File: src/rtl/arduino_uart_rx.sv
// rtl/arduino_uart_rx.sv - 8N1 UART receiver that delivers Arduino mode commands
//
// Purpose:
//   Receives 8N1 serial bytes from an Arduino and presents the last correctly
//   framed byte as a held command for mode_select.
//
// Ports:
//   clk             input   1  system clock, rising edge
//   reset           input   1  synchronous, active-high
//   uart_rx_in      input   1  asynchronous serial line, idle high
//   arduino_command output  8  last good byte, 8'hAA after reset
//   command_valid   output  1  one-cycle pulse when arduino_command updates
//   frame_error     output  1  one-cycle pulse when a stop bit samples low
//   rx_busy         output  1  high while a byte is being received
module arduino_uart_rx #(
  parameter int CLKS_PER_BIT = 434
) (
  input  logic       clk,
  input  logic       reset,
  input  logic       uart_rx_in,
  output logic [7:0] arduino_command,
  output logic       command_valid,
  output logic       frame_error,
  output logic       rx_busy
);

  localparam int CW = (CLKS_PER_BIT > 2) ? $clog2(CLKS_PER_BIT) : 2;
  localparam logic [CW-1:0] FULL_LAST = CW'(CLKS_PER_BIT - 1);
  localparam logic [CW-1:0] HALF_LAST = CW'(CLKS_PER_BIT / 2 - 1);

  typedef enum logic [1:0] {
    IDLE  = 2'd0,
    START = 2'd1,
    DATA  = 2'd2,
    STOP  = 2'd3
  } state_t;

  state_t        state, state_nxt;
  logic [CW-1:0] cnt, cnt_nxt;
  logic [2:0]    idx, idx_nxt;
  logic [7:0]    shreg, shreg_nxt;
  logic [7:0]    cmd_nxt;
  logic          valid_nxt;
  logic          ferr_nxt;

  logic          sync1;
  logic          rx_s;
  logic          rx_prev;
  // sync_vld marks when rx_s carries a real line sample rather than the
  // reset value; armed is set once the line has genuinely been seen high.
  // Together they stop a line held low through reset from looking like a
  // falling edge when reset releases.
  logic [1:0]    sync_vld;
  logic          armed;

  always_ff @(posedge clk) begin
    if (reset) begin
      sync1    <= 1'b1;
      rx_s     <= 1'b1;
      rx_prev  <= 1'b1;
      sync_vld <= 2'b00;
      armed    <= 1'b0;
    end else begin
      sync1    <= uart_rx_in;
      rx_s     <= sync1;
      rx_prev  <= rx_s;
      sync_vld <= {sync_vld[0], 1'b1};
      armed    <= armed | (sync_vld[1] & rx_s);
    end
  end

  always_ff @(posedge clk) begin
    if (reset) begin
      state           <= IDLE;
      cnt             <= '0;
      idx             <= 3'd0;
      shreg           <= 8'h00;
      arduino_command <= 8'hAA;
      command_valid   <= 1'b0;
      frame_error     <= 1'b0;
    end else begin
      state           <= state_nxt;
      cnt             <= cnt_nxt;
      idx             <= idx_nxt;
      shreg           <= shreg_nxt;
      arduino_command <= cmd_nxt;
      command_valid   <= valid_nxt;
      frame_error     <= ferr_nxt;
    end
  end

  always_comb begin
    state_nxt = state;
    cnt_nxt   = cnt;
    idx_nxt   = idx;
    shreg_nxt = shreg;
    cmd_nxt   = arduino_command;
    valid_nxt = 1'b0;
    ferr_nxt  = 1'b0;
    case (state)
      IDLE: begin
        // Edge detect needs a high-to-low transition, so a held-low line
        // or break cannot retrigger until the line returns high.
        if (armed && rx_prev && !rx_s) begin
          state_nxt = START;
          cnt_nxt   = '0;
        end
      end
      START: begin
        if (cnt == HALF_LAST) begin
          cnt_nxt = '0;
          if (rx_s) begin
            state_nxt = IDLE;
          end else begin
            state_nxt = DATA;
            idx_nxt   = 3'd0;
          end
        end else begin
          cnt_nxt = cnt + CW'(1);
        end
      end
      DATA: begin
        if (cnt == FULL_LAST) begin
          cnt_nxt   = '0;
          shreg_nxt = {rx_s, shreg[7:1]};
          idx_nxt   = idx + 3'd1;
          if (idx == 3'd7) begin
            state_nxt = STOP;
          end
        end else begin
          cnt_nxt = cnt + CW'(1);
        end
      end
      STOP: begin
        if (cnt == FULL_LAST) begin
          cnt_nxt   = '0;
          state_nxt = IDLE;
          if (rx_s) begin
            cmd_nxt   = shreg;
            valid_nxt = 1'b1;
          end else begin
            ferr_nxt = 1'b1;
          end
        end else begin
          cnt_nxt = cnt + CW'(1);
        end
      end
      default: begin
        state_nxt = IDLE;
        cnt_nxt   = '0;
      end
    endcase
  end

  assign rx_busy = (state != IDLE);

endmodule

File: config.mk
export PLATFORM = ihp-sg13g2
export DESIGN_NAME = arduino_uart_rx
export DESIGN_NICKNAME = d
export VERILOG_FILES = /design/src/rtl/arduino_uart_rx.sv
export SDC_FILE = /design/constraint.sdc
export NUM_CORES = 1
export LEC_CHECK = 0
export ABC_CLOCK_PERIOD_IN_PS = 2270
export BUFFER_PORTS_ARGS = -buffer_cell sg13g2_buf_2
export CORE_MARGIN = 24
export CORE_UTILIZATION = 60
export DETAILED_ROUTE_END_ITERATION = 12
export HOLD_SLACK_MARGIN = 0.05
export PLACE_DENSITY = 0.82
export SLEW_MARGIN = 15
export SYNTH_ARGS = -nofsm -noshare
export SYNTH_HDL_FRONTEND = slang
export SYNTH_SLANG_ARGS = --single-unit
File: constraint.sdc
create_clock -name clk -period 2.27 [get_ports clk]
set_clock_uncertainty 0.1 [all_clocks]
set_input_delay 0.454 -clock clk [delete_from_list [all_inputs] [get_ports clk]]
set_output_delay 0.454 -clock clk [all_outputs]
set_load 0.005 [all_outputs]
==> flow_summary.toml, run 1 <==
[detailed_routing]
vias = 1621
dr_wl_metal4_microns = 149
drt-pass1-iter-count = 5
routed_wl_microns = 6035
drt-vias-per-instance = 6.004
drtIter0Drc = 128
metal2_length_microns = 3046
antenna_left = 0
wire_per_inst_microns = 22.35
metal3_length_microns = 2839
drcViolationCount = 0

[global_route]
grtUsageTotal_pct = 5.709
grt_max_degree = 9
grt_pass1_wl_microns = 10100
grt-ovfl-total = 0
grt_antenna_before_repair = 0
first_global_vias = 1738

[timing]
drv_fanout = 0
rsz0062_at_grt = "false"
hold_viol_final = 0
tns_ns = 0
slew-limit-headroom_pct = 81.05
finalCritPeriodShare_pct = 62.47
finalMaxSlewViolations = 0
max_freq_mhz = 705.2
setup_viol = 0
worst_pin_slew_ns = 0.4752
finalWorstPathRequiredPeriod_ns = 1.418

[clock_network]
post-cts-setup-buffers = 0
path_clk_slew_ns = 0.04
clk_latency_ns = 0.22
clock-sinks = 38
cts_buffer_depth = 2
cts_made_buffers = 9
hold_buffers = 0
cts.repair.resized = 0
tritoncts = "built"
cts.root.buffer_cell = "buf_4"
htreeDepth = 3

[setup_path]
worstSetupEndpointType = "primary output"
critPathMaxFanout = 7
start_kind = "flop"
required_ns = 1.72
worstPathArrival_ns = 0.86
crit_type = "reg2out"

[die]
num_io_pins = 14
die_area_sq_um = 15730
start_util_pct = 64.76
rows = 19
die_x_microns = 125.4
n_tap_cell = 0
dieHeight_microns = 125.4
core_area_sq_um = 5550

[cells_and_area]
fin_area_sq_um = 4004
multi_input_area_sq_um = 1468
final_cell_mix = "dfrbpq_1, tiehi, nand3_1, o21ai_1, a21oi_1"
diodes = 0
fillers = 270
syn_to_final_growth_pct = 11.41
drive_above_1_share_pct = 10.37
ff_latch_area_sq_um = 1862
nNetsFinal = 273

[synthesis]
ys_types = 32
synth_area_leader_cell = "dfrbpq_1"
syn-instance-count = 212
synth_ff_type = "dfrbpq_1"
synth_warnings = 1
ys_ff_latch = 38
syn_area_sq_um = 3594
synth_top_area_share_pct = 51.79
synth_area_per_cell_sq_um = 16.95
synth-seq-area-share_pct = 51.79
synth_area_leaders = "dfrbpq_1, nand3_1, a21oi_1, o21ai_1, buf_8"

[power_and_ir_drop]
leakagePower_uw = 0.1099
ir_worst_vdd_mv = 1.776
p_per_area_nw_per_um2 = 303.6

[min_path]
hp-class = "reg2reg"

[place]
hpwl_microns = 4515
dpl_cell_area_sq_um = 3863
port_buffers = 13
gp_congestion = 0.4732

[outcome]
status = "finished clean"

[job]
drv_cap = 0
-- cell type report --
class / count / area share (%)
clock buffer: 9 / 3.262
clock inverter: 2 / 0.2719
inverter: 11 / 1.495
multi-input combinational: 148 / 36.66
sequential: 38 / 46.49
tie: 38 / 6.887
timing repair buffer: 24 / 4.939
-- power by group --
| group | total [uW] | switching, uW | internal, uW |
|---|---|---|---|
| logic | 25.5 | 19.3 | 6.18 |
| registers | 897 | 2.63 | 894 |
| clock network | 293 | 146 | 148 |
-- cells by family after synthesis --
logic type,count (synthesis),synth area share [%]
AOI/OAI and AO/OA,52,14.34
xor gates and xnor gates,3,1.212
buffers and inverters,25,7.168
DFF,38,51.79
other,1,0.2019
and+or+nand+nor,93,25.29
-- state kept, by name (all words and copies together), names as in the netlist --
name	count
idx	3
frame_error	1
armed	1
command_valid	1
arduino_command	8
state	2
sync1	1
sync_vld	2
rx_s	1
rx_prev	1
cnt	9
shreg	8
-- cell usage after synthesis, drive strengths merged (4+ instances only) --
master and instances:
a21o 4, a21oi 21, a221oi 5, and2 6, and4 4, buf 14
dfrbpq 38, inv 11, nand2 10, nand3 25, nand3b 4, nand4 5
nor2 10, nor3 8, nor4 6, o21ai 21, or2 6
-- critical path: stages, from the launching register on --
cell,delay [ns]
dfrbpq_1,0.25
nor2_1,0.18
inv_1,0.12
buf_2,0.10
-- worst paths after layout --
path / from / end / slack (ns) / cells past startpoint
max: state[1] / rx_busy / 0.85 / 3
min: sync_vld[0] / sync_vld[1] / 0.17 / 1
max reg2reg: cnt[1] / arduino_command[7] / 0.88 / 4
min reg2reg: sync_vld[0] / sync_vld[1] / 0.17 / 1
-- metrics by stage --
stage / hold slack (ns) / total power [uW] / std cells / setup WS [ns] / util (%)
5_1_grt: 0.1806 / 1256 / 270 / 0.7726 / 72.15
6_report: 0.1738 / 1216 / 270 / 0.8520 / 72.15
4_1_cts: 0.1750 / 1222 / 270 / 0.8552 / 72.15
3_3_place_gp: 0.1516 / 930.5 / 259 / 0.9706 / 69.60
2_1_floorplan: 0.1464 / 925.0 / 249 / 1.100 / -
3_5_place_dp: 0.1567 / 931.1 / 259 / 0.9036 / 69.60
-- layer usage --
layer	share of wire [%]	track usage (%)	vias to the layer above
Metal4	2.5	0.05886	0
Metal3	47	9.548	29
Metal5	0	0	-
Metal1	-	-	869
Metal2	50	13.68	723
Note: power is estimated with default switching activity, not from simulation.
==> run 2: changes to the inputs <==
--- a/config.mk
+++ b/config.mk
@@ -5,13 +5,13 @@
 export SDC_FILE = /design/constraint.sdc
 export NUM_CORES = 1
 export LEC_CHECK = 0
-export ABC_CLOCK_PERIOD_IN_PS = 2270
+export ABC_CLOCK_PERIOD_IN_PS = 1350
 export BUFFER_PORTS_ARGS = -buffer_cell sg13g2_buf_2
 export CORE_MARGIN = 24
-export CORE_UTILIZATION = 60
+export CORE_UTILIZATION = 59
 export DETAILED_ROUTE_END_ITERATION = 12
 export HOLD_SLACK_MARGIN = 0.05
-export PLACE_DENSITY = 0.82
+export PLACE_DENSITY = 0.81
 export SLEW_MARGIN = 15
 export SYNTH_ARGS = -nofsm -noshare
 export SYNTH_HDL_FRONTEND = slang
==> constraint.sdc (replaced) <==
create_clock -name clk -period 1.35 [get_ports clk]
set_clock_uncertainty 0.1 [all_clocks]
set_input_delay 0.27 -clock clk [delete_from_list [all_inputs] [get_ports clk]]
set_output_delay 0.27 -clock clk [all_outputs]
set_load 0.005 [all_outputs]
==> run 2 against run 1 <==
Against the previous run:
- combinational power is 78% higher
- power is 69% higher
- clock power is 70% higher
- highest routed layer unchanged
==> flow_summary.toml, run 2 (synthesized netlist as in run 1, its figures left out) <==
[outcome]
status = "finished clean"

[die]
n_tap_cell = 0
core_area_sq_um = 5585
die_area_sq_um = 15890
die_x_microns = 126.1
rows = 19
dieHeight_microns = 126.1
num_io_pins = 14
start_util_pct = 64.36

[timing]
hold_viol_final = 0
holdWs_ns = 0.1114
setup_viol = 0
drv_fanout = 0
rsz0062_at_grt = "false"
tns_ns = 0
finalCritPeriodShare_pct = 92.51
setup_ws_ns = 0.1012
finalWorstPathRequiredPeriod_ns = 1.249
finalMaxSlewViolations = 0
max_freq_mhz = 800.7
slew-limit-headroom_pct = 89.62
worst_pin_slew_ns = 0.2603

[cells_and_area]
top_register = "cnt"
multi_input_area_sq_um = 1482
ff_latch_area_sq_um = 1862
nNetsFinal = 285
fillers = 257
syn_to_final_growth_pct = 16.05
diodes = 0
final_cell_mix = "dfrbpq_1, tiehi, nand3_1, o21ai_1, a21oi_1"
drive_above_1_share_pct = 12.77
fin_area_sq_um = 4171
largestRegisters = "cnt: 9 flops, arduino_command: 8 flops, shreg: 8 flops"
largest_reg_flops = 9

[clock_network]
cts_buffer_depth = 2
path_clk_slew_ns = 0.04
clk_latency_ns = 0.23
tritoncts = "built"
cts.root.buffer_cell = "buf_4"
cts_made_buffers = 9
clock-sinks = 38
htreeDepth = 3

[place]
gp_congestion = 0.4759
port_buffers = 13
dpl_cell_area_sq_um = 3955
preCtsSetupSlack_ns = 0.07678
hpwl_microns = 4655

[power_and_ir_drop]
switchingPower_uw = 288.8
ir_worst_vdd_mv = 3.181
p_int_uw = 1763
comb_power_share_pct = 2.2
p_per_area_nw_per_um2 = 491.9
leakagePower_uw = 0.1080
seqPwrFrac_pct = 73.5
switching_share_pct = 14.07
clkPwrFrac_pct = 24.3

[job]
drv_cap = 0

[detailed_routing]
drtIter0Drc = 80
wire_per_inst_microns = 21.97
vias = 1721
antenna_left = 0
drt-pass1-iter-count = 4
routed_wl_microns = 6195
drt-vias-per-instance = 6.103
drcViolationCount = 0

[global_route]
grt-ovfl-total = 0
grt_antenna_before_repair = 0
grt_pass1_wl_microns = 10100
first_global_vias = 1683
grt_max_degree = 9
grtUsageTotal_pct = 5.679

[setup_path]
worstPathArrival_ns = 0.88
cpMaxStageDelayCell = "dfrbpq_1"
required_ns = 0.98
crit_type = "reg2out"
start_kind = "flop"
crit_buf_inv = 2
critPathMaxFanout = 7
worstPathCellList = "nor2_1, inv_1, buf_2"
cp_top_family = "flip-flops"
worstSetupEndpointType = "primary output"
cpPeakStageDelay_ns = 0.25

[min_path]
hp-class = "in2reg"
==> run 2: timing repair <==
item / 4_1_cts / 5_1_grt
resized for setup: 0 / 2
setup endpoints to repair: 0 / 13
hold buffers: 0 / 0
setup buffers: 0 / 6
hold endpoints to repair: 0 / 0
==> run 2: cell type report <==
class	count	share of cell area [%]
tie	38	6.612
multi-input combinational	148	35.54
clock inverter	2	0.2610
sequential	38	44.63
clock buffer	9	3.132
timing repair buffer	36	8.395
inverter	11	1.435
==> run 2: final timing paths <==
path         depth (start not counted)         from          end  slack, ns
max                                  3     state[0]      rx_busy       0.10
min                                  2   uart_rx_in        sync1       0.11
max reg2reg                          5       cnt[3]     shreg[2]       0.12
min reg2reg                          1  sync_vld[0]  sync_vld[1]       0.16
==> run 2: power groups by stage <==
stage	Sequential (uW)	Combinational (uW)	Clock, uW
2_1_floorplan	1520	31.2	0
3_5_place_dp	1520	42.7	0
6_report	1510	45.3	499
5_1_grt	1510	51.3	561
3_3_place_gp	1520	42.5	0
4_1_cts	1510	42.7	512
==> run 2: per-layer routing <==
metal   GRT usage (%)  wire length [microns]  share of wire, %  vias to the layer above
Metal4              0                    234               3.8                        0
Metal1              -                      -                 -                      892
Metal3          9.693                   3016                49                       50
Metal2          13.42                   2944                48                      779
Metal5              0                      0                 0                        -
==> run 2: through the flow <==
stage / cells / total power, uW / util, %
2_1_floorplan: 249 / 1555 / -
3_3_place_gp: 265 / 1567 / 70.83
3_5_place_dp: 265 / 1567 / 70.83
4_1_cts: 276 / 2061 / 73.36
5_1_grt: 282 / 2118 / 74.69
6_report: 282 / 2052 / 74.69
==> run 3: changes to the inputs <==
--- a/config.mk
+++ b/config.mk
@@ -6,12 +6,12 @@
 export NUM_CORES = 1
 export LEC_CHECK = 0
 export ABC_CLOCK_PERIOD_IN_PS = 1350
-export BUFFER_PORTS_ARGS = -buffer_cell sg13g2_buf_2
 export CORE_MARGIN = 24
-export CORE_UTILIZATION = 59
+export CORE_UTILIZATION = 60
 export DETAILED_ROUTE_END_ITERATION = 12
+export DONT_BUFFER_PORTS = 1
 export HOLD_SLACK_MARGIN = 0.05
-export PLACE_DENSITY = 0.81
+export PLACE_DENSITY = 0.79
 export SLEW_MARGIN = 15
 export SYNTH_ARGS = -nofsm -noshare
 export SYNTH_HDL_FRONTEND = slang
==> constraint.sdc (replaced) <==
create_clock -name clk -period 1.35 [get_ports clk]
set_clock_uncertainty 0.1 [all_clocks]
set_input_delay 0.27 -clock clk [delete_from_list [all_inputs] [get_ports clk]]
set_output_delay 0.27 -clock clk [all_outputs]
set_load 0.05 [all_outputs]
==> run 3 against run 2 <==
Against the previous run:
- sequential share of layout area increased by 1.7 points
- register-to-register slack got worse by 0.02 ns
- final cell count decreased by 4.6%
- first-iteration DRC count increased by 120%
- via count decreased by 0.64%
- clock power decreased by 2%
- non-clock buffer count decreased by 13
- critical path depth increased by 3
- global-route usage increased by 0.26 points
- sequential cell count unchanged
- die area decreased by 1.0%
- largest power group unchanged
==> flow_summary.toml, run 3 (synthesized netlist as in run 1, its figures left out) <==
[outcome]
status = "finished clean"

[die]
core_area_sq_um = 5550
die_area_sq_um = 15730
start_util_pct = 64.76
die_x_microns = 125.4
rows = 19
dieHeight_microns = 125.4
num_io_pins = 14
n_tap_cell = 0

[global_route]
grt_pass1_wl_microns = 10560
first_global_vias = 1694
grt-ovfl-total = 0
grt_antenna_before_repair = 0
grt_max_degree = 19
grtUsageTotal_pct = 5.940

[timing]
hold_viol_final = 0
max_freq_mhz = 799.5
drv_fanout = 0
setup_viol = 0
finalCritPeriodShare_pct = 92.65
worst_pin_slew_ns = 0.3114
tns_ns = 0
finalWorstPathRequiredPeriod_ns = 1.251
rsz0062_at_grt = "false"
slew-limit-headroom_pct = 87.58
finalMaxSlewViolations = 0

[cells_and_area]
diodes = 0
drive_above_1_share_pct = 7.807
largest_reg_flops = 9
final_cell_mix = "dfrbpq_1, tiehi, nand3_1, o21ai_1, a21oi_1"
largestRegisters = "cnt: 9 flops, arduino_command: 8 flops, shreg: 8 flops"
top_register = "cnt"
nNetsFinal = 272
fillers = 254
syn_to_final_growth_pct = 11.86
fin_area_sq_um = 4021

[setup_path]
cpPeakStageDelay_ns = 0.26
cpMaxStageDelayCell = "dfrbpq_1"
crit_type = "reg2reg"
critPathMaxFanout = 8
crit_path_frequent_cell = "buf_4"
worstPathCellList = "nand3b_1, buf_4, or2_1, buf_4, o21ai_1, nand3_1"
required_ns = 1.34
start_kind = "flop"
worstSetupEndpointType = "flop"
worstPathArrival_ns = 1.25

[detailed_routing]
vias = 1710
drt-pass1-iter-count = 4
drtIter0Drc = 178
drcViolationCount = 0
antenna_left = 0
routed_wl_microns = 6345
wire_per_inst_microns = 23.59
drt-vias-per-instance = 6.357

[place]
port_buffers = 0
hpwl_microns = 4572
gp_congestion = 0.4987
dpl_cell_area_sq_um = 3792

[power_and_ir_drop]
leakagePower_uw = 0.1130
p_per_area_nw_per_um2 = 508.1
power_uw = 2043
ir_worst_vdd_mv = 3.118

[clock_network]
path_clk_slew_ns = 0.04
cts.root.buffer_cell = "buf_4"
htreeDepth = 3
cts_buffer_depth = 2
clk_latency_ns = 0.22
cts_made_buffers = 9
clock-sinks = 38
tritoncts = "built"

[min_path]
hp-class = "in2reg"

[job]
drv_cap = 0
-- run 3: final timing paths --
| check | end | cells past startpoint | slack, ns | start |
|---|---|---|---|---|
| worst max register to register | arduino_command[7] | 6 | 0.1 | cnt[0] |
| worst max-delay path | arduino_command[7] | 6 | 0.1 | cnt[0] |
| worst min-delay path | sync1 | 1 | 0.06 | reset |
| worst min register to register | sync_vld[1] | 1 | 0.16 | sync_vld[0] |
-- run 3: power breakdown --
group / internal, uW / switching, uW
clock network: 248 / 241
logic: 12.4 / 33.4
registers: 1500 / 4.22
-- run 3: layout make-up --
cell class / instances / area, sq um / share of cell area, %
clock buffers: 9 / 130.6 / 3.249
tie cells: 38 / 275.8 / 6.859
inverters: 11 / 59.88 / 1.489
flip-flops and latches: 38 / 1862 / 46.30
repair buffers: 23 / 210.5 / 5.235
multi-input cells: 148 / 1471 / 36.60
clock inverters: 2 / 10.89 / 0.2708
-- run 3: repair_timing --
action | in CTS | in global routing
endpoints found under the hold margin | 19 | 0
gates resized for setup | 0 | 1
setup buffers | 2 | 1
endpoints found under the setup margin | 1 | 14
hold buffers | 2 | 0
pin swaps | 1 | 1
-- run 3: per-stage QoR --
stage | worst slack (ns) | hold WS, ns | cells | utilization, %
final | 0.09922 | 0.06148 | 269 | 72.44
after global routing | 0.006423 | 0.05321 | 269 | 72.44
after CTS | 0.04582 | 0.06166 | 265 | 71.72
after detailed placement | 0.02540 | 0.1515 | 250 | 68.32
after global placement | 0.1205 | 0.1482 | 250 | 68.32
after floorplan | 0.2387 | 0.1464 | 249 | -
-- run 3: metal layers --
layer,routed length [microns],track usage [%],vias up
Metal1,-,-,867
Metal4,435,0.2943,2
Metal3,2763,9.095,78
Metal2,3121,15.10,763
Metal5,24,0,-
-- run 3: critical path, delay by kind of cell, from the launching register on --
kind / cells / cell delay [ns]
AOI/OAI and AO/OA: 1 / 0.12
buffers and inverters: 2 / 0.24
DFF: 1 / 0.26
and+or+nand+nor: 3 / 0.40
